### src/rtl/rs232_tx_fifo.sv
// rs232_tx_fifo: transmit FIFO feeding an RS-232 serializer.
// Build option: define RS232_TX_PARITY_EN to include the parity bit (PAR state
// and the par_odd input). Without it, frames are start + data + stop(s).
//
// state | meaning
// IDLE  | line idle high, waiting for a queued character
// START | start bit, line low
// DATA  | character bits, LSB first
// PAR   | parity bit (only with RS232_TX_PARITY_EN)
// STOP  | one or two stop bits, line high
module rs232_tx_fifo #(
  parameter int DATA_W     = 8,
  parameter int FIFO_DEPTH = 16,
  parameter int DIV_W      = 16
) (
  input  logic                          clk,
  input  logic                          rst_n,
  input  logic [DIV_W-1:0]              div,
  input  logic                          stop2,
  input  logic                          par_odd,
  input  logic                          val,
  input  logic [DATA_W-1:0]             bits,
  output logic                          rdy,
  output logic                          TxD,
  output logic [$clog2(FIFO_DEPTH):0]   level,
  output logic                          busy
);

  localparam int PTR_W = $clog2(FIFO_DEPTH);
  localparam int LVL_W = PTR_W + 1;
  localparam int CNT_W = $clog2(DATA_W);

`ifdef RS232_TX_PARITY_EN
  typedef enum logic [2:0] {IDLE, START, DATA, PAR, STOP} state_t;
`else
  typedef enum logic [2:0] {IDLE, START, DATA, STOP} state_t;
`endif

  logic [DATA_W-1:0] mem_q [FIFO_DEPTH];
  logic [PTR_W-1:0]  wr_ptr_q, wr_ptr_d;
  logic [PTR_W-1:0]  rd_ptr_q, rd_ptr_d;
  logic [LVL_W-1:0]  level_q, level_d;
  state_t            state_q, state_d;
  logic [DATA_W-1:0] shift_q, shift_d;
  logic [CNT_W-1:0]  bit_cnt_q, bit_cnt_d;
  logic [DIV_W-1:0]  baud_cnt_q, baud_cnt_d;
  logic [DIV_W-1:0]  div_lat_q, div_lat_d;
  logic              stop2_lat_q, stop2_lat_d;
  logic              txd_q, txd_d;
  logic              push;
  logic              pop;
  logic              bit_tick;
`ifdef RS232_TX_PARITY_EN
  logic              par_bit_q, par_bit_d;
`else
  logic              unused_par_odd;
  assign unused_par_odd = par_odd;
`endif

  assign push     = val && rdy;
  assign bit_tick = (baud_cnt_q == '0);

  // Next-state, FIFO pointer/level and line-value computation.
  always_comb begin
    pop         = 1'b0;
    state_d     = state_q;
    shift_d     = shift_q;
    bit_cnt_d   = bit_cnt_q;
    baud_cnt_d  = baud_cnt_q;
    div_lat_d   = div_lat_q;
    stop2_lat_d = stop2_lat_q;
    wr_ptr_d    = wr_ptr_q;
    rd_ptr_d    = rd_ptr_q;
    txd_d       = 1'b1;
`ifdef RS232_TX_PARITY_EN
    par_bit_d   = par_bit_q;
`endif

    // Bit timer reloads from the divisor latched for this frame.
    if (state_q != IDLE) begin
      baud_cnt_d = bit_tick ? div_lat_q : (baud_cnt_q - DIV_W'(1));
    end

    case (state_q)
      IDLE: begin
        txd_d = 1'b1;
        if (level_q != '0) pop = 1'b1;
      end
      START: begin
        txd_d = 1'b0;
        if (bit_tick) begin
          state_d   = DATA;
          bit_cnt_d = CNT_W'(DATA_W - 1);
        end
      end
      DATA: begin
        txd_d = shift_q[0];
        if (bit_tick) begin
          shift_d = shift_q >> 1;
          if (bit_cnt_q == '0) begin
`ifdef RS232_TX_PARITY_EN
            state_d = PAR;
`else
            state_d   = STOP;
            bit_cnt_d = {{(CNT_W-1){1'b0}}, stop2_lat_q};
`endif
          end else begin
            bit_cnt_d = bit_cnt_q - CNT_W'(1);
          end
        end
      end
`ifdef RS232_TX_PARITY_EN
      PAR: begin
        txd_d = par_bit_q;
        if (bit_tick) begin
          state_d   = STOP;
          bit_cnt_d = {{(CNT_W-1){1'b0}}, stop2_lat_q};
        end
      end
`endif
      STOP: begin
        txd_d = 1'b1;
        if (bit_tick) begin
          if (bit_cnt_q != '0) begin
            bit_cnt_d = bit_cnt_q - CNT_W'(1);
          end else if (level_q != '0) begin
            pop = 1'b1;
          end else begin
            state_d = IDLE;
          end
        end
      end
      default: begin
        state_d = IDLE;
      end
    endcase

    // A pop loads the head character and freezes the frame configuration.
    if (pop) begin
      state_d     = START;
      shift_d     = mem_q[rd_ptr_q];
      bit_cnt_d   = '0;
      baud_cnt_d  = div;
      div_lat_d   = div;
      stop2_lat_d = stop2;
      rd_ptr_d    = rd_ptr_q + PTR_W'(1);
`ifdef RS232_TX_PARITY_EN
      par_bit_d   = (^mem_q[rd_ptr_q]) ^ par_odd;
`endif
    end

    if (push) wr_ptr_d = wr_ptr_q + PTR_W'(1);
    level_d = level_q + LVL_W'(push) - LVL_W'(pop);
  end

  // FIFO storage is intentionally not reset; level alone defines validity.
  always_ff @(posedge clk) begin
    if (push) mem_q[wr_ptr_q] <= bits;
  end

  // Control state with asynchronous reset; TxD is registered one clock behind the state.
  always_ff @(posedge clk or negedge rst_n) begin
    if (!rst_n) begin
      state_q     <= IDLE;
      shift_q     <= '0;
      bit_cnt_q   <= '0;
      baud_cnt_q  <= '0;
      div_lat_q   <= '0;
      stop2_lat_q <= 1'b0;
      wr_ptr_q    <= '0;
      rd_ptr_q    <= '0;
      level_q     <= '0;
      txd_q       <= 1'b1;
`ifdef RS232_TX_PARITY_EN
      par_bit_q   <= 1'b0;
`endif
    end else begin
      state_q     <= state_d;
      shift_q     <= shift_d;
      bit_cnt_q   <= bit_cnt_d;
      baud_cnt_q  <= baud_cnt_d;
      div_lat_q   <= div_lat_d;
      stop2_lat_q <= stop2_lat_d;
      wr_ptr_q    <= wr_ptr_d;
      rd_ptr_q    <= rd_ptr_d;
      level_q     <= level_d;
      txd_q       <= txd_d;
`ifdef RS232_TX_PARITY_EN
      par_bit_q   <= par_bit_d;
`endif
    end
  end

  assign rdy   = (level_q != LVL_W'(FIFO_DEPTH));
  assign TxD   = txd_q;
  assign level = level_q;
  assign busy  = (state_q != IDLE) || (level_q != '0);

endmodule

### config.mk
export PLATFORM = ihp-sg13g2
export DESIGN_NAME = rs232_tx_fifo
export DESIGN_NICKNAME = d
export VERILOG_FILES = /design/src/rtl/rs232_tx_fifo.sv
export SDC_FILE = /design/constraint.sdc
export NUM_CORES = 1
export LEC_CHECK = 0
export BUFFER_PORTS_ARGS = -buffer_cell sg13g2_buf_2
export CORE_UTILIZATION = 61
export CTS_CLUSTER_DIAMETER = 30
export CTS_CLUSTER_SIZE = 8
export DETAILED_ROUTE_END_ITERATION = 10
export PLACE_DENSITY = 0.82
export REMOVE_ABC_BUFFERS = 1
export SYNTH_ARGS = -nofsm -noshare
export SYNTH_HDL_FRONTEND = slang
export SYNTH_SLANG_ARGS = --single-unit
### constraint.sdc
create_clock -name clk -period 1.8 [get_ports clk]
set_input_delay 0.18 -clock clk [delete_from_list [all_inputs] [get_ports clk]]
set_output_delay 0.18 -clock clk [all_outputs]
set_load 0.1 [all_outputs]
### ihp-sg13g2_excerpts/config.mk
# Excerpt of ihp-sg13g2/config.mk
# A value set with ?= is a default, which the design's own settings replace.
export DONT_USE_CELLS += \
sg13g2_lgcp_1 \
sg13g2_sighold \
sg13g2_slgcp_1 \
sg13g2_dfrbp_2
export MIN_ROUTING_LAYER    ?= Metal2
export MAX_ROUTING_LAYER    ?= Metal5
### ihp-sg13g2_excerpts/tech.lef
# Excerpt of ihp-sg13g2/lef/sg13g2_tech.lef
LAYER Metal2
  TYPE ROUTING ;
  DIRECTION VERTICAL ;
  PITCH 0.48 ;
  WIDTH 0.20 ;
END Metal2
LAYER Metal3
  TYPE ROUTING ;
  DIRECTION HORIZONTAL ;
  PITCH 0.42 ;
  WIDTH 0.20 ;
END Metal3
LAYER Metal4
  TYPE ROUTING ;
  DIRECTION VERTICAL ;
  PITCH 0.48 ;
  WIDTH 0.20 ;
END Metal4
LAYER Metal5
  TYPE ROUTING ;
  DIRECTION HORIZONTAL ;
  PITCH 0.42 ;
  WIDTH 0.20 ;
END Metal5
# Excerpt of ihp-sg13g2/lef/sg13g2_stdcell.lef
SITE CoreSite
  CLASS CORE ;
  SIZE 0.48 BY 3.78 ;
END CoreSite
### ihp-sg13g2_excerpts/setRC.tcl
# Excerpt of ihp-sg13g2/setRC.tcl
# kohm/um and pF/um, for estimates until the routed wires are extracted.
set_layer_rc -layer Metal2 -resistance 2.53519E-03 -capacitance 1.69121E-04
set_layer_rc -layer Metal3 -resistance 1.54329E-03 -capacitance 1.82832E-04
set_layer_rc -layer Metal4 -resistance 6.31424E-04 -capacitance 1.66454E-04
set_layer_rc -layer Metal5 -resistance 6.84051E-04 -capacitance 8.57431E-05
set_wire_rc -signal -resistance 2.07259E-03 -capacitance 1.73072E-04
set_wire_rc -clock -resistance 2.48603E-03 -capacitance 1.44812E-04
### ihp-sg13g2_excerpts/cells.lib
/* Parts of the Liberty data used for synthesis and timing (excerpt, values as in the source). It
   holds, for a selection of cell families, the type with the most instances after synthesis of the
   first run. Some cells of the worst setup path after synthesis of the first run are included.
   Delay tables are given for some arcs of that path. Other cells, attributes and tables are
   omitted. */
/* ihp-sg13g2/lib/sg13g2_stdcell_typ_1p20V_25C.lib */
library (sg13g2_stdcell_typ_1p20V_25C) {
  delay_model : table_lookup;
  capacitive_load_unit (1,pf);
  leakage_power_unit : "1pW";
  time_unit : "1ns";
  voltage_unit : "1V";
  input_threshold_pct_fall : 50;
  input_threshold_pct_rise : 50;
  nom_temperature : 25;
  nom_voltage : 1.2;
  output_threshold_pct_fall : 50;
  output_threshold_pct_rise : 50;
  slew_lower_threshold_pct_fall : 20;
  slew_lower_threshold_pct_rise : 20;
  slew_upper_threshold_pct_fall : 80;
  slew_upper_threshold_pct_rise : 80;
  operating_conditions (sg13g2_stdcell_typ_1p20V_25C) {
    process : 1;
    temperature : 25;
    voltage : 1.2;
  }
  lu_table_template (TIMING_DELAY_7x7ds1) {
    variable_1 : input_net_transition;
    variable_2 : total_output_net_capacitance;
  }
  cell (sg13g2_buf_1) {
    area : 7.2576;
    cell_leakage_power : 110.317;
    pin (X) {
      direction : "output";
      function : "A";
    }
    pin (A) {
      direction : "input";
      capacitance : 0.00226339;
    }
  }
  cell (sg13g2_dfrbpq_1) {
    area : 48.9888;
    cell_leakage_power : 510.516;
    pin (Q) {
      direction : "output";
      function : "IQ";
    }
    pin (CLK) {
      direction : "input";
      capacitance : 0.00276968;
    }
    pin (D) {
      direction : "input";
      capacitance : 0.00141962;
    }
    pin (RESET_B) {
      direction : "input";
      capacitance : 0.00508666;
    }
    ff (IQ,IQN) {
      clear : "RESET_B'";
      clocked_on : "CLK";
      next_state : "D";
    }
  }
  cell (sg13g2_inv_1) {
    area : 5.4432;
    pin (Y) {
      direction : "output";
      function : "!(A)";
      timing () {
        related_pin : "A";
        timing_sense : negative_unate;
        timing_type : combinational;
        cell_fall (TIMING_DELAY_7x7ds1) {
          index_1 ("0.0186, 0.0966, 0.174, 0.3294, 0.6408, 1.263, 2.5074");
          index_2 ("0.001, 0.0234, 0.039, 0.0648, 0.108, 0.18, 0.3");
          values ( \
            "0.0198838, 0.0721482, 0.106608, 0.163526, 0.258838, 0.417664, 0.68239", \
            "0.0396842, 0.11785, 0.155482, 0.21366, 0.309006, 0.467732, 0.732414", \
            "0.0504068, 0.151895, 0.196172, 0.259858, 0.357974, 0.517016, 0.781368", \
            "0.0639681, 0.20284, 0.259958, 0.33725, 0.447722, 0.613551, 0.87889", \
            "0.0825663, 0.278092, 0.355484, 0.457674, 0.59548, 0.788178, 1.07181", \
            "0.10692, 0.382434, 0.493138, 0.633677, 0.820791, 1.06594, 1.40599", \
            "0.138582, 0.518518, 0.678865, 0.883179, 1.1421, 1.4823, 1.92415" \
          );
        }
      }
    }
    pin (A) {
      direction : "input";
      capacitance : 0.00286745;
    }
  }
  cell (sg13g2_mux2_1) {
    area : 18.144;
    cell_leakage_power : 246.339;
    pin (X) {
      direction : "output";
      function : "(!S*A0)+(S*A1)";
    }
    pin (A0) {
      direction : "input";
      capacitance : 0.00278055;
    }
    pin (A1) {
      direction : "input";
      capacitance : 0.00288461;
    }
    pin (S) {
      direction : "input";
      capacitance : 0.00505031;
    }
  }
  cell (sg13g2_nand2b_1) {
    area : 9.072;
    pin (Y) {
      direction : "output";
      function : "!(!A_N*B)";
      timing () {
        related_pin : "B";
        timing_sense : negative_unate;
        timing_type : combinational;
        cell_fall (TIMING_DELAY_7x7ds1) {
          index_1 ("0.0186, 0.0966, 0.174, 0.3294, 0.6408, 1.263, 2.5074");
          index_2 ("0.001, 0.0234, 0.039, 0.0648, 0.108, 0.18, 0.3");
          values ( \
            "0.0378554, 0.132506, 0.196462, 0.302053, 0.478916, 0.773413, 1.26427", \
            "0.0611691, 0.167966, 0.232847, 0.338875, 0.515902, 0.81089, 1.30158", \
            "0.0754259, 0.198831, 0.266945, 0.37446, 0.551809, 0.846785, 1.33795", \
            "0.0940075, 0.24977, 0.326231, 0.441276, 0.622631, 0.918241, 1.40941", \
            "0.118875, 0.329258, 0.423382, 0.556032, 0.754215, 1.0608, 1.55492", \
            "0.15409, 0.447406, 0.570418, 0.737968, 0.97323, 1.31611, 1.83709", \
            "0.205912, 0.609021, 0.783527, 1.00924, 1.31097, 1.72908, 2.32408" \
          );
        }
      }
    }
    pin (A_N) {
      direction : "input";
      capacitance : 0.00224218;
    }
    pin (B) {
      direction : "input";
      capacitance : 0.00302537;
    }
  }
  cell (sg13g2_nor4_2) {
    area : 21.7728;
    pin (Y) {
      direction : "output";
      function : "!(A+B+C+D)";
      timing () {
        related_pin : "C";
        timing_sense : negative_unate;
        timing_type : combinational;
        cell_rise (TIMING_DELAY_7x7ds1) {
          index_1 ("0.0186, 0.0966, 0.174, 0.3294, 0.6408, 1.263, 2.5074");
          index_2 ("0.001, 0.0468, 0.078, 0.1296, 0.216, 0.36, 0.6");
          values ( \
            "0.0914896, 0.366506, 0.550948, 0.855455, 1.36546, 2.2153, 3.6316", \
            "0.115165, 0.392629, 0.577629, 0.883228, 1.39341, 2.24354, 3.6603", \
            "0.13108, 0.416917, 0.602156, 0.908036, 1.41844, 2.26848, 3.6865", \
            "0.153907, 0.466131, 0.653109, 0.959166, 1.47017, 2.32141, 3.73868", \
            "0.184139, 0.555214, 0.753106, 1.06475, 1.57717, 2.42881, 3.84633", \
            "0.230443, 0.693614, 0.92144, 1.25852, 1.78741, 2.64101, 4.05772", \
            "0.308915, 0.898428, 1.17894, 1.57503, 2.16212, 3.05847, 4.48963" \
          );
        }
      }
    }
    pin (A) {
      direction : "input";
      capacitance : 0.00575888;
    }
    pin (B) {
      direction : "input";
      capacitance : 0.00571716;
    }
    pin (C) {
      direction : "input";
      capacitance : 0.00567206;
    }
    pin (D) {
      direction : "input";
      capacitance : 0.00553397;
    }
  }
}
# [Cells and area after synthesis of the first run, for the excerpt's cell types]
[synth_cell_usage] cell="dfrbpq_1" count=188 total_area_um2=9209.9
[synth_cell_usage] cell="mux2_1" count=141 total_area_um2=2558.3
[synth_cell_usage] cell="buf_1" count=60 total_area_um2=435.5
[synth_cell_usage] cell="inv_1" count=15 total_area_um2=81.6
[synth_cell_usage] cell="nand2b_1" count=13 total_area_um2=117.9
[synth_cell_usage] cell="nor4_2" count=3 total_area_um2=65.3
[synth_cell_usage] cell="other types (29)" count=305 total_area_um2=3967.0
[synth_cell_usage] cell="all cells" count=725 total_area_um2=16435.6

# [Cell delays on the worst setup path before layout of the first run]
# OpenSTA, ideal clock, no wires.
[synth_path_start] kind="flip-flop to flip-flop" launch_clk_at_ns=0.0000
[synth_path_arcs] cell="dfrbpq_1" pins="CLK -> Q" edges="rise -> fall" input_transition_ns=0.0000 fanout=2 load_cap_pF=0.1022 arc_delay_ns=0.3747
[synth_path_arcs] cell="buf_1" pins="A -> X" edges="fall -> fall" input_transition_ns=0.3140 fanout=6 load_cap_pF=0.0203 arc_delay_ns=0.1829
[synth_path_arcs] cell="nor4_2" pins="C -> Y" edges="fall -> rise" input_transition_ns=0.0759 fanout=5 load_cap_pF=0.0150 arc_delay_ns=0.1938
[synth_path_arcs] cell="nand2b_1" pins="B -> Y" edges="rise -> fall" input_transition_ns=0.2091 fanout=1 load_cap_pF=0.0026 arc_delay_ns=0.0888
[synth_path_arcs] cell="buf_2" pins="A -> X" edges="fall -> fall" input_transition_ns=0.0518 fanout=6 load_cap_pF=0.0176 arc_delay_ns=0.0990
[synth_path_arcs] cell="nor2_1" pins="A -> Y" edges="fall -> rise" input_transition_ns=0.0406 fanout=6 load_cap_pF=0.0176 arc_delay_ns=0.1470
[synth_path_arcs] cell="inv_1" pins="A -> Y" edges="rise -> fall" input_transition_ns=0.1622 fanout=8 load_cap_pF=0.1203 arc_delay_ns=0.3777
[synth_path_arcs] cell="and3_1" pins="C -> X" edges="fall -> fall" input_transition_ns=0.3718 fanout=2 load_cap_pF=0.0052 arc_delay_ns=0.1912
[synth_path_arcs] cell="or3_1" pins="A -> X" edges="fall -> fall" input_transition_ns=0.0385 fanout=1 load_cap_pF=0.0014 arc_delay_ns=0.1413
[synth_capture] arrival_time_ns=1.7964 required_ns=1.6788 path_slack_ns=-0.1176

==> results_dict.tcl, run 1 <==
set metrics [dict create \
    outcome "complete, but fails checks" \
    failed_checks "fanout limit" \
    grt_util_metal4_pct 0.302 \
    hp-class "input port to register" \
    synth-seq-cells 188 \
    period_share_pct 93.9 \
    rows 43 \
    diodes 0 \
    rsz0062_at_grt "no" \
    synth.area.top_cells "dfrbpq_1 (56%), mux2_1 (16%), mux4_1 (7.4%), buf_1 (2.6%), a22oi_1 (1.9%)" \
    clock_skew_ns 0.00506 \
    cts_num_sinks 188 \
    p_leak_nw 606 \
    p_total_w 0.0147 \
    place_area_um2 17600 \
    dp.cells 885 \
    cts_root_buf "buf_8" \
    switching_share_pct 19.9 \
    numCtsBuffers 49 \
    endpoint_kind "register" \
    dp_hpwl_mm 20.2 \
    coreArea_um2 26600 \
    synth_cells 725 \
    wl_mm 28.4 \
    cts.htree.levels 5 \
    grt.busiest_layer "Metal2" \
    syn_area_per_cell_um2 22.7 \
    pre_cts_ws_ns 0.0354 \
    start_util_pct 61.8 \
    peakVddDrop_mv 8.60 \
    power_frac_seq_pct 57.4 \
    drv_fanout 1 \
    cp.depth 7 \
    clkSlewWorstSetupHoldPaths_ns 0.03 \
    routabilityCongestion 0.449 \
    remaining_drc_errors 0 \
    combPwrFrac_pct 15.8 \
    intPower_w 0.0118 \
    metal3_usage_pct 13.4 \
    ys_warn_count 1 \
    synth_cell_types 35 \
    p_switching_w 0.00292 \
    slew_headroom_pct 81.7 \
    cp-endpoint "rd_ptr_q[3]$_DFFE_PN0P_" \
    final-hold-violation-count 0 \
    area_delta_synth_final_pct 18.7 \
    drtIter0Drc 454 \
    clkLatencyLatePin_ns 0.37 \
    grtUsagemetal2_pct 26.0 \
    reg2reg_depth 7 \
    required_ns 2.04 \
    grt_pass1_wl_mm 44.1 \
    crit_top_cell "or4_1" \
    stdcell_area_um2 19500 \
    dr.pass1.iters 5 \
    fin_tns_setup_ns 0 \
    die_area_um2 39700 \
    maxCapViolations 0 \
    clk_path_buf_depth 3 \
    reg2reg_slack_ns 0.11 \
    cp_slowest_cell "or4_1" \
    n_fill_cell 1017 \
    slowest_delay_ns 0.28 \
    die_h_um 199 \
    yosys-top-cells-count "dfrbpq_1 (188), mux2_1 (141), buf_1 (60)" \
    r2r-end "rd_ptr_q[3]$_DFFE_PN0P_" \
    via_per_inst 6.46 \
    synth_ff_type "dfrbpq_1" \
    final_antenna_net_count 0 \
    die_w_um 199 \
    yosysTopAreaCell "dfrbpq_1" \
    cp_cell_sequence "or4_1 -> or4_1 -> nor4_2 -> nand2b_1 -> buf_1 -> and4_1 -> xor2_1" \
    grt_max_degree 17 \
    power_density_nw_per_um2 752 \
    arrival_ns 1.93 \
    nWellTaps 0 \
    grt_util_all_layers_pct 9.58 \
    clockPowerShare_pct 26.8 \
    vias 6225 \
    drv_slew 0 \
    grt_overflow 0 \
    start_kind "register" \
    yosysSeqAreaShare_pct 56.0 \
    port_buffers 35 \
    crit_family "simple AND/OR/NAND/NOR gates" \
    syn-cell-area_um2 16400 \
    nets 990 \
    startpoint "baud_cnt_q[7]$_DFFE_PN0P_" \
    finalSetupViolCount 0 \
    grt_pass1_vias 6459 \
    yosysMostFrequentCell "dfrbpq_1" \
    fin_ws_ns 0.109 \
    pin_count 37 \
    yosysTopAreaCellShare_pct 56.0 \
    critPathBufInv 1 \
    clock.fmax_mhz 592 \
    drive_gt1_share_pct 11.3 \
    finalCriticalPeriod_ns 1.69 \
    fin_cells 963 \
    wl_per_cell_um 29.5 \
    worst_slew_pin_slew_ns 0.458 \
    r2r_start "baud_cnt_q[7]$_DFFE_PN0P_" \
    path_class "register to register" \
    grt_antenna_before_repair 0 \
    worst-path-max-fanout 8 \
    cts_tree "done" \
]
==> through the flow <==
step	hold slack [ns]	utilization, %
2_1_floorplan	0.255	-
3_3_place_gp	0.290	66.1
3_5_place_dp	0.292	66.1
4_1_cts	0.000273	73.0
5_1_grt	0.00653	73.3
6_report	0.0217	73.3
==> tightest hold or removal path: cells and delay by family <==
| family | cells | cell delay, ns |
|---|---|---|
| simple gates | 1 | 0.05 |
| buf+inv | 1 | 0.06 |
| compound gates | 1 | 0.06 |
==> worst min path at each step <==
stage,cells past startpoint,to,slack [ns],from
after global placement,2,shift_q[7]$_DFFE_PN0P_,0.29,shift_q[7]$_DFFE_PN0P_
after detailed placement,2,shift_q[7]$_DFFE_PN0P_,0.29,shift_q[7]$_DFFE_PN0P_
final,3,div_lat_q[2]$_DFFE_PN0P_,0.02,div[2]
after CTS,3,div_lat_q[2]$_DFFE_PN0P_,0.0003,div[2]
after floorplan,1,TxD$_DFF_PN1_,0.26,shift_q[0]$_DFFE_PN0P_
after global routing,3,div_lat_q[2]$_DFFE_PN0P_,0.007,div[2]
==> flip-flops by register name, summed over array words and instances, names as in the netlist <==
name / flops
wr_ptr_q: 4
bit_cnt_q: 3
shift_q: 8
state_q: 2
rd_ptr_q: 4
stop2_lat_q: 1
div_lat_q: 16
level: 5
baud_cnt_q: 16
TxD: 1
mem_q: 128
==> routing by layer <==
| metal | routed length [um] | share of wire (%) | up-vias |
|---|---|---|---|
| Metal5 | 4 | 0.014 | - |
| Metal4 | 1160 | 4.1 | 4 |
| Metal3 | 11300 | 40 | 204 |
| Metal2 | 16000 | 56 | 2882 |
| Metal1 | - | - | 3135 |
==> power by group through the flow <==
| stage | registers [W] | clock network, W | logic [W] |
|---|---|---|---|
| floorplan | 0.00842 | 0 | 0.00159 |
| detailed placement | 0.00846 | 0 | 0.00224 |
| global placement | 0.00835 | 0 | 0.00216 |
| CTS | 0.00843 | 0.00396 | 0.00231 |
| finish | 0.00842 | 0.00393 | 0.00232 |
| global route | 0.00854 | 0.00413 | 0.00250 |
==> cell families after synthesis <==
kind of cell              count (synthesis)  synth area share [%]
other                                     1                0.0442
and+or+nand+nor                         159                  8.81
buffers and inverters                    89                  4.63
AOI/OAI and AO/OA                       101                  6.26
muxes                                   173                  23.0
xor gates and xnor gates                 14                  1.24
DFF                                     188                  56.0
==> placed cells by master (no fill, tap or decap), types with 2 or more instances in the layout <==
master and instances:
dfrbpq_1 188, buf_4 5, and2_1 5, inv_1 19, buf_2 42, mux2_1 141, mux4_1 32, buf_16 16
nor3_1 15, nand4_1 8, nand2b_1 12, buf_8 36, tiehi 128, or4_1 3, o21ai_1 32, nor2b_1 14
and4_1 2, nand2_1 38, a221oi_1 2, dlygate4sd3_1 19, buf_1 63, and2_2 2, a22oi_1 29, xnor2_1 10
a21o_1 14, xor2_1 4, nor2_1 22, or2_1 5, a21oi_1 23, nand3_1 16, nor4_2 3, nor4_1 8
==> timing repair <==
action	CTS	global route
endpoints found under the hold margin	22	0
endpoints found under the setup margin	0	57
hold buffers	19	0
setup buffers	0	6
resized for setup	0	5
==> layout make-up <==
type | instances | area (um^2) | area share, %
clock inverter | 4 | 21.8 | 0.112
clock buffer | 49 | 1500 | 7.71
timing repair buffer | 132 | 1290 | 6.62
tie | 128 | 929 | 4.76
multi-input combinational | 447 | 6470 | 33.2
inverter | 15 | 81.6 | 0.418
sequential | 188 | 9210 | 47.2
No activity file was read; power rests on OpenSTA's default activity.
==> run 2: changes to the inputs <==
- CORE_MARGIN: unset -> 17
- REMOVE_ABC_BUFFERS: 1 -> unset
==> run 2 against run 1 <==
Compared with the run above:
- the flow finishes with violations (fanout limit, setup timing)
- power shrank 0.15%
- critical path depth is the same
- hold slack lost 0.0070 ns
- cell count shrank 0.52%
- sequential cell count is the same
- global-route usage grew 0.33 points
- count of clock-buffer cells in the layout is the same
- critical endpoint is now mem_q[6][5]$_DFFE_PP_
==> results_dict.tcl, run 2 (same netlist as run 1, synthesis figures left out) <==
set metrics [dict create \
    remaining_drc_errors 0 \
    arrival_ns 2.09 \
    drv_slew 0 \
    endpoint_kind "register" \
    grt_antenna_before_repair 0 \
    p_leak_nw 565 \
    rsz0062_at_grt "yes" \
    final_antenna_net_count 0 \
    dr.pass1.iters 4 \
    largest_reg_flops 128 \
    grt_util_all_layers_pct 9.91 \
    hp-class "input port to register" \
    cts.htree.levels 5 \
    worst_slew_pin_slew_ns 0.496 \
    min_path_cells 2 \
    crit_top_cell "nand2_1" \
    clkSlewWorstSetupHoldPaths_ns 0.03 \
    routabilityCongestion 0.470 \
    start_kind "register" \
    slew_headroom_pct 80.2 \
    numCtsBuffers 49 \
    diodes 0 \
    nWellTaps 0 \
    drtIter0Drc 329 \
    cp_cell_sequence "nor4_2 -> a21oi_1 -> buf_1 -> nand2_1 -> nor2_1 -> nand2_1 -> mux2_1" \
    n_fill_cell 1010 \
    reg2reg_slack_ns -0.04 \
    reg2reg_depth 7 \
    peakVddDrop_mv 12.4 \
    cts_num_sinks 188 \
    nets 985 \
    clock.fmax_mhz 542 \
    hp-start "div[8]" \
    failed_checks "fanout limit, setup timing" \
    wl_mm 28.9 \
    start_util_pct 63.3 \
    slowest_delay_ns 0.39 \
    seqCellArea_um2 9210 \
    cts_tree "done" \
    vias 6289 \
    finalSetupViolCount 16 \
    fin_ws_ns -0.0449 \
    mostFrequentLayoutCells "dfrbpq_1 (188), mux2_1 (141), tiehi (128)" \
    largest_register "mem_q" \
    dp_hpwl_mm 20.5 \
    rows 42 \
    final-hold-violation-count 0 \
    port_buffers 35 \
    grt_max_degree 17 \
    coreArea_um2 26000 \
    cp_slowest_cell "nand2_1" \
    grt_pass1_wl_mm 45.3 \
    drive_gt1_share_pct 11.7 \
    multi_input_area_um2 6470 \
    required_ns 2.05 \
    area_delta_synth_final_pct 18.0 \
    path_class "register to register" \
    clk_path_buf_depth 3 \
    outcome "complete, but fails checks" \
    cts_root_buf "buf_8" \
    pin_count 37 \
    r2r-end "mem_q[6][5]$_DFFE_PP_" \
    p_total_w 0.0147 \
    period_share_pct 102 \
    top_regs "mem_q x128, baud_cnt_q x16, div_lat_q x16" \
    clock_skew_ns 0.00470 \
    finalCriticalPeriod_ns 1.84 \
    die_h_um 198 \
    drv_fanout 1 \
    min_to "div_lat_q[8]$_DFFE_PN0P_" \
    via_per_inst 6.56 \
    wl_per_cell_um 30.2 \
    clkLatencyLatePin_ns 0.37 \
    grt_overflow 0 \
    grt_pass1_vias 6503 \
    die_w_um 198 \
    whs_ns 0.0147 \
    worst-path-max-fanout 8 \
    maxCapViolations 0 \
    die_area_um2 39300 \
    r2r_start "level[2]$_DFF_PN0_" \
    power_density_nw_per_um2 756 \
    layout_commonest_cell "dfrbpq_1" \
]
run 2: cell types whose count changed in the layout (fill, tap and decap cells not counted), moves of 2 or more:
cell	change
nand2_1	-2
and2_1	+2
and2_2	-2
buf_2	+5
nand2_2	+2
buf_8	-2
dlygate4sd3_1	-7
run 2: worst max-delay path by stage:
| stage | startpoint | endpoint | slack [ns] | cells after the start |
|---|---|---|---|---|
| after detailed placement | level[2]$_DFF_PN0_ | mem_q[5][2]$_DFFE_PP_ | 0.03 | 7 |
| after CTS | level[2]$_DFF_PN0_ | mem_q[6][5]$_DFFE_PP_ | 0.0002 | 7 |
| after floorplan | level[1]$_DFF_PN0_ | baud_cnt_q[1]$_DFFE_PN0P_ | 0.03 | 8 |
| after global placement | level[2]$_DFF_PN0_ | mem_q[15][1]$_DFFE_PP_ | 0.08 | 4 |
| after global routing | level[2]$_DFF_PN0_ | mem_q[6][1]$_DFFE_PP_ | -0.16 | 7 |
| final | level[2]$_DFF_PN0_ | mem_q[6][5]$_DFFE_PP_ | -0.04 | 7 |
run 2: critical path: cells and delay by family, from the launching register on:
kind	cells	cell delay, ns
simple gates	4	0.78
mux	1	0.22
compound gates	1	0.27
buf+inv	1	0.20
flops	1	0.24
run 2: per-stage QoR:
stage / area (um^2) / setup TNS [ns] / instances / worst slack, ns / utilization (%)
after floorplan: 17400 / 0 / 852 / 0.0297 / -
after global placement: 17600 / 0 / 888 / 0.0820 / 67.7
after detailed placement: 17600 / 0 / 888 / 0.0262 / 67.7
after CTS: 19300 / 0 / 954 / 0.000203 / 74.3
after global routing: 19400 / -2.40 / 958 / -0.163 / 74.6
final: 19400 / -0.550 / 958 / -0.0449 / 74.6
run 2: repair_timing:
action | in CTS | in global routing
endpoints found under the hold margin | 14 | 0
endpoints found under the setup margin | 9 | 79
setup buffers | 1 | 4
pin swaps | 0 | 3
hold buffers | 12 | 0
gates resized for setup | 1 | 4
run 2: final cells by class:
class / count / area share [%]
Multi-Input combinational cell: 447 / 33.4
Timing Repair Buffer: 127 / 6.03
Clock inverter: 4 / 0.112
Clock buffer: 49 / 7.76
Inverter: 15 / 0.430
Sequential cell: 188 / 47.5
Tie cell: 128 / 4.79
run 2: layer usage:
metal / track usage [%] / up-vias / routed length (um)
Metal1: - / 3120 / -
Metal2: 26.2 / 2934 / 15900
Metal3: 14.1 / 233 / 11600
Metal4: 0.788 / 2 / 1410
Metal5: 0 / - / 33
run 2: where the power goes:
| group | internal [W] | total [W] | switching (W) |
|---|---|---|---|
| Clock | 0.00264 | 0.00391 | 0.00127 |
| Combinational | 0.00132 | 0.00233 | 0.00101 |
| Sequential | 0.00777 | 0.00841 | 0.000640 |
==> run 3: changes to the inputs <==
- CORE_UTILIZATION: 61 -> 55
- PLACE_DENSITY: 0.82 -> 0.78
- clock period: 1.8 -> 1.5 ns (I/O delays scaled with it)
==> run 3 against run 2 <==
Compared with the run above:
- the flow finishes with violations (fanout limit)
- final area rose by 4.8%
- critical endpoint is now busy
- clock skew rose by 0.0018 ns
- non-clock buffer count rose by 51
- highest routed layer unchanged
- power rose by 21%
- wire length rose by 5.8%
- count of clock-buffer cells in the layout rose by 1
- hold slack improved by 0.027 ns
- clock power rose by 20%
- utilization fell by 5.3 points
- die area rose by 9.0%
==> results_dict.tcl, run 3 (same netlist as run 1, synthesis figures left out) <==
set metrics [dict create \
    outcome "complete, but fails checks" \
    failed_checks "fanout limit" \
    finalSetupViolCount 0 \
    slew_headroom_pct 83.8 \
    grt_util_all_layers_pct 9.55 \
    pin_count 37 \
    hp-class "input port to register" \
    largest_reg_flops 128 \
    power_density_nw_per_um2 876 \
    rsz0062_at_grt "yes" \
    clkLatencyLatePin_ns 0.37 \
    die_w_um 207 \
    clock_skew_ns 0.00648 \
    maxCapViolations 0 \
    drive_gt1_share_pct 15.6 \
    p_switching_w 0.00355 \
    finalCriticalPeriod_ns 1.48 \
    final-hold-violation-count 0 \
    numCtsBuffers 49 \
    remaining_drc_errors 0 \
    mostFrequentLayoutCells "dfrbpq_1 (183), mux2_1 (141), tiehi (128)" \
    required_ns 1.35 \
    dr.pass1.iters 5 \
    grt_overflow 0 \
    clkSlewWorstSetupHoldPaths_ns 0.03 \
    drtIter0Drc 430 \
    rows 45 \
    wl_mm 30.6 \
    drv_fanout 1 \
    routabilityCongestion 0.463 \
    die_h_um 207 \
    worst-path-max-fanout 8 \
    clock.fmax_mhz 674 \
    whs_ns 0.0420 \
    nWellTaps 0 \
    top_regs "mem_q x128, baud_cnt_q x16, div_lat_q x16" \
    dp_hpwl_mm 21.0 \
    endpoint_kind "primary output" \
    final_util_pct 69.3 \
    wl_per_cell_um 30.2 \
    peakVddDrop_mv 12.0 \
    combPwrFrac_pct 17.0 \
    start_util_pct 56.1 \
    cts.htree.levels 5 \
    grt_pass1_wl_mm 47.0 \
    largest_register "mem_q" \
    clk_path_buf_depth 3 \
    fin_tns_setup_ns 0 \
    via_per_inst 6.44 \
    coreArea_um2 29300 \
    clockPowerShare_pct 26.4 \
    port_buffers 35 \
    start_kind "register" \
    cts_tree "done" \
    grt_pass1_vias 6705 \
    diodes 0 \
    fin_cells 1010 \
    die_area_um2 42800 \
    path_class "register to primary output" \
    cts_root_buf "buf_8" \
    p_leak_nw 742 \
    dp.cells 915 \
    switching_share_pct 19.9 \
    period_share_pct 98.9 \
    nets 1036 \
    cts_num_sinks 188 \
    final_antenna_net_count 0 \
    worst_slew_pin_slew_ns 0.407 \
    grt_antenna_before_repair 0 \
    layout_commonest_cell "dfrbpq_1" \
    intPower_w 0.0143 \
    arrival_ns 1.33 \
    vias 6509 \
    grt_max_degree 17 \
    drv_slew 0 \
    area_delta_synth_final_pct 23.6 \
    power_frac_seq_pct 56.6 \
]
## run 3: changes by cell type in the layout (fill, tap and decap cells not counted), moves of 3 or more
cell,change
nor2_1,-3
buf_2,+5
dfrbpq_2,+5
dfrbpq_1,-5
dlygate4sd3_1,+10
buf_1,+14
buf_8,+19
nor2_2,+3
buf_4,+3
nor3_1,-3
nor3_2,+3
## run 3: area by class of cell
type | count | area, um^2
clock buffer | 50 | 1510
clock inverter | 4 | 21.8
fill | 1165 | 8990
inverter | 15 | 87.1
multi-input combinational | 447 | 6540
sequential | 188 | 9220
tie | 128 | 929
timing repair buffer | 178 | 2010
## run 3: critical path, cell delays in order, from the launching register on
cell and delay (ns):
dfrbpq_2 0.20, nor4_2 0.20, nand2b_1 0.17, buf_2 0.12, nor2_2 0.09, inv_4 0.08
buf_16 0.10
## run 3: final timing paths
| kind | startpoint | to | slack [ns] | depth (start not counted) |
|---|---|---|---|---|
| max in group asynchronous | rst_n | shift_q[2]$_DFFE_PN0P_ | 0.63 | 4 |
| min reg2reg | shift_q[0]$_DFFE_PN0P_ | TxD$_DFF_PN1_ | 0.30 | 1 |
| min | div[1] | div_lat_q[1]$_DFFE_PN0P_ | 0.04 | 3 |
| min in group asynchronous | rst_n | baud_cnt_q[5]$_DFFE_PN0P_ | 0.38 | 2 |
| max reg2reg | baud_cnt_q[1]$_DFFE_PN0P_ | bit_cnt_q[1]$_DFFE_PN0P_ | 0.04 | 8 |
| max | level[3]$_DFF_PN0_ | busy | 0.02 | 6 |
## run 3: layer usage
metal	share of wire, %	routed length, um	up-vias	GRT usage [%]
Metal5	0.029	9	-	0
Metal4	5.3	1610	4	0.426
Metal3	41	12700	210	14.5
Metal2	53	16300	3054	24.4
Metal1	-	-	3241	-
## run 3: power by group through the flow
stage	sequential, W	clock [W]	combinational [W]
after floorplan	0.0101	0	0.00209
after global placement	0.0100	0	0.00273
after detailed placement	0.0101	0	0.00281
after CTS	0.0101	0.00475	0.00291
after global routing	0.0102	0.00497	0.00324
final	0.0101	0.00471	0.00302
## run 3: metrics by stage
step / cell area [um^2] / power (W) / worst slack (ns)
final: 20300 / 0.0178 / 0.0163
after global routing: 20300 / 0.0184 / -0.0959
after CTS: 20000 / 0.0177 / -0.0366
after detailed placement: 18000 / 0.0129 / -0.0486
after global placement: 18000 / 0.0127 / -0.0753
after floorplan: 17400 / 0.0121 / -0.0975
## run 3: repair_timing
item                       in CTS  in global routing
hold endpoints to repair       45                  0
setup endpoints to repair      47                129
resized for setup               3                 45
hold buffers                   22                  0
setup buffers                   9                 10
pin swaps                       2                  7
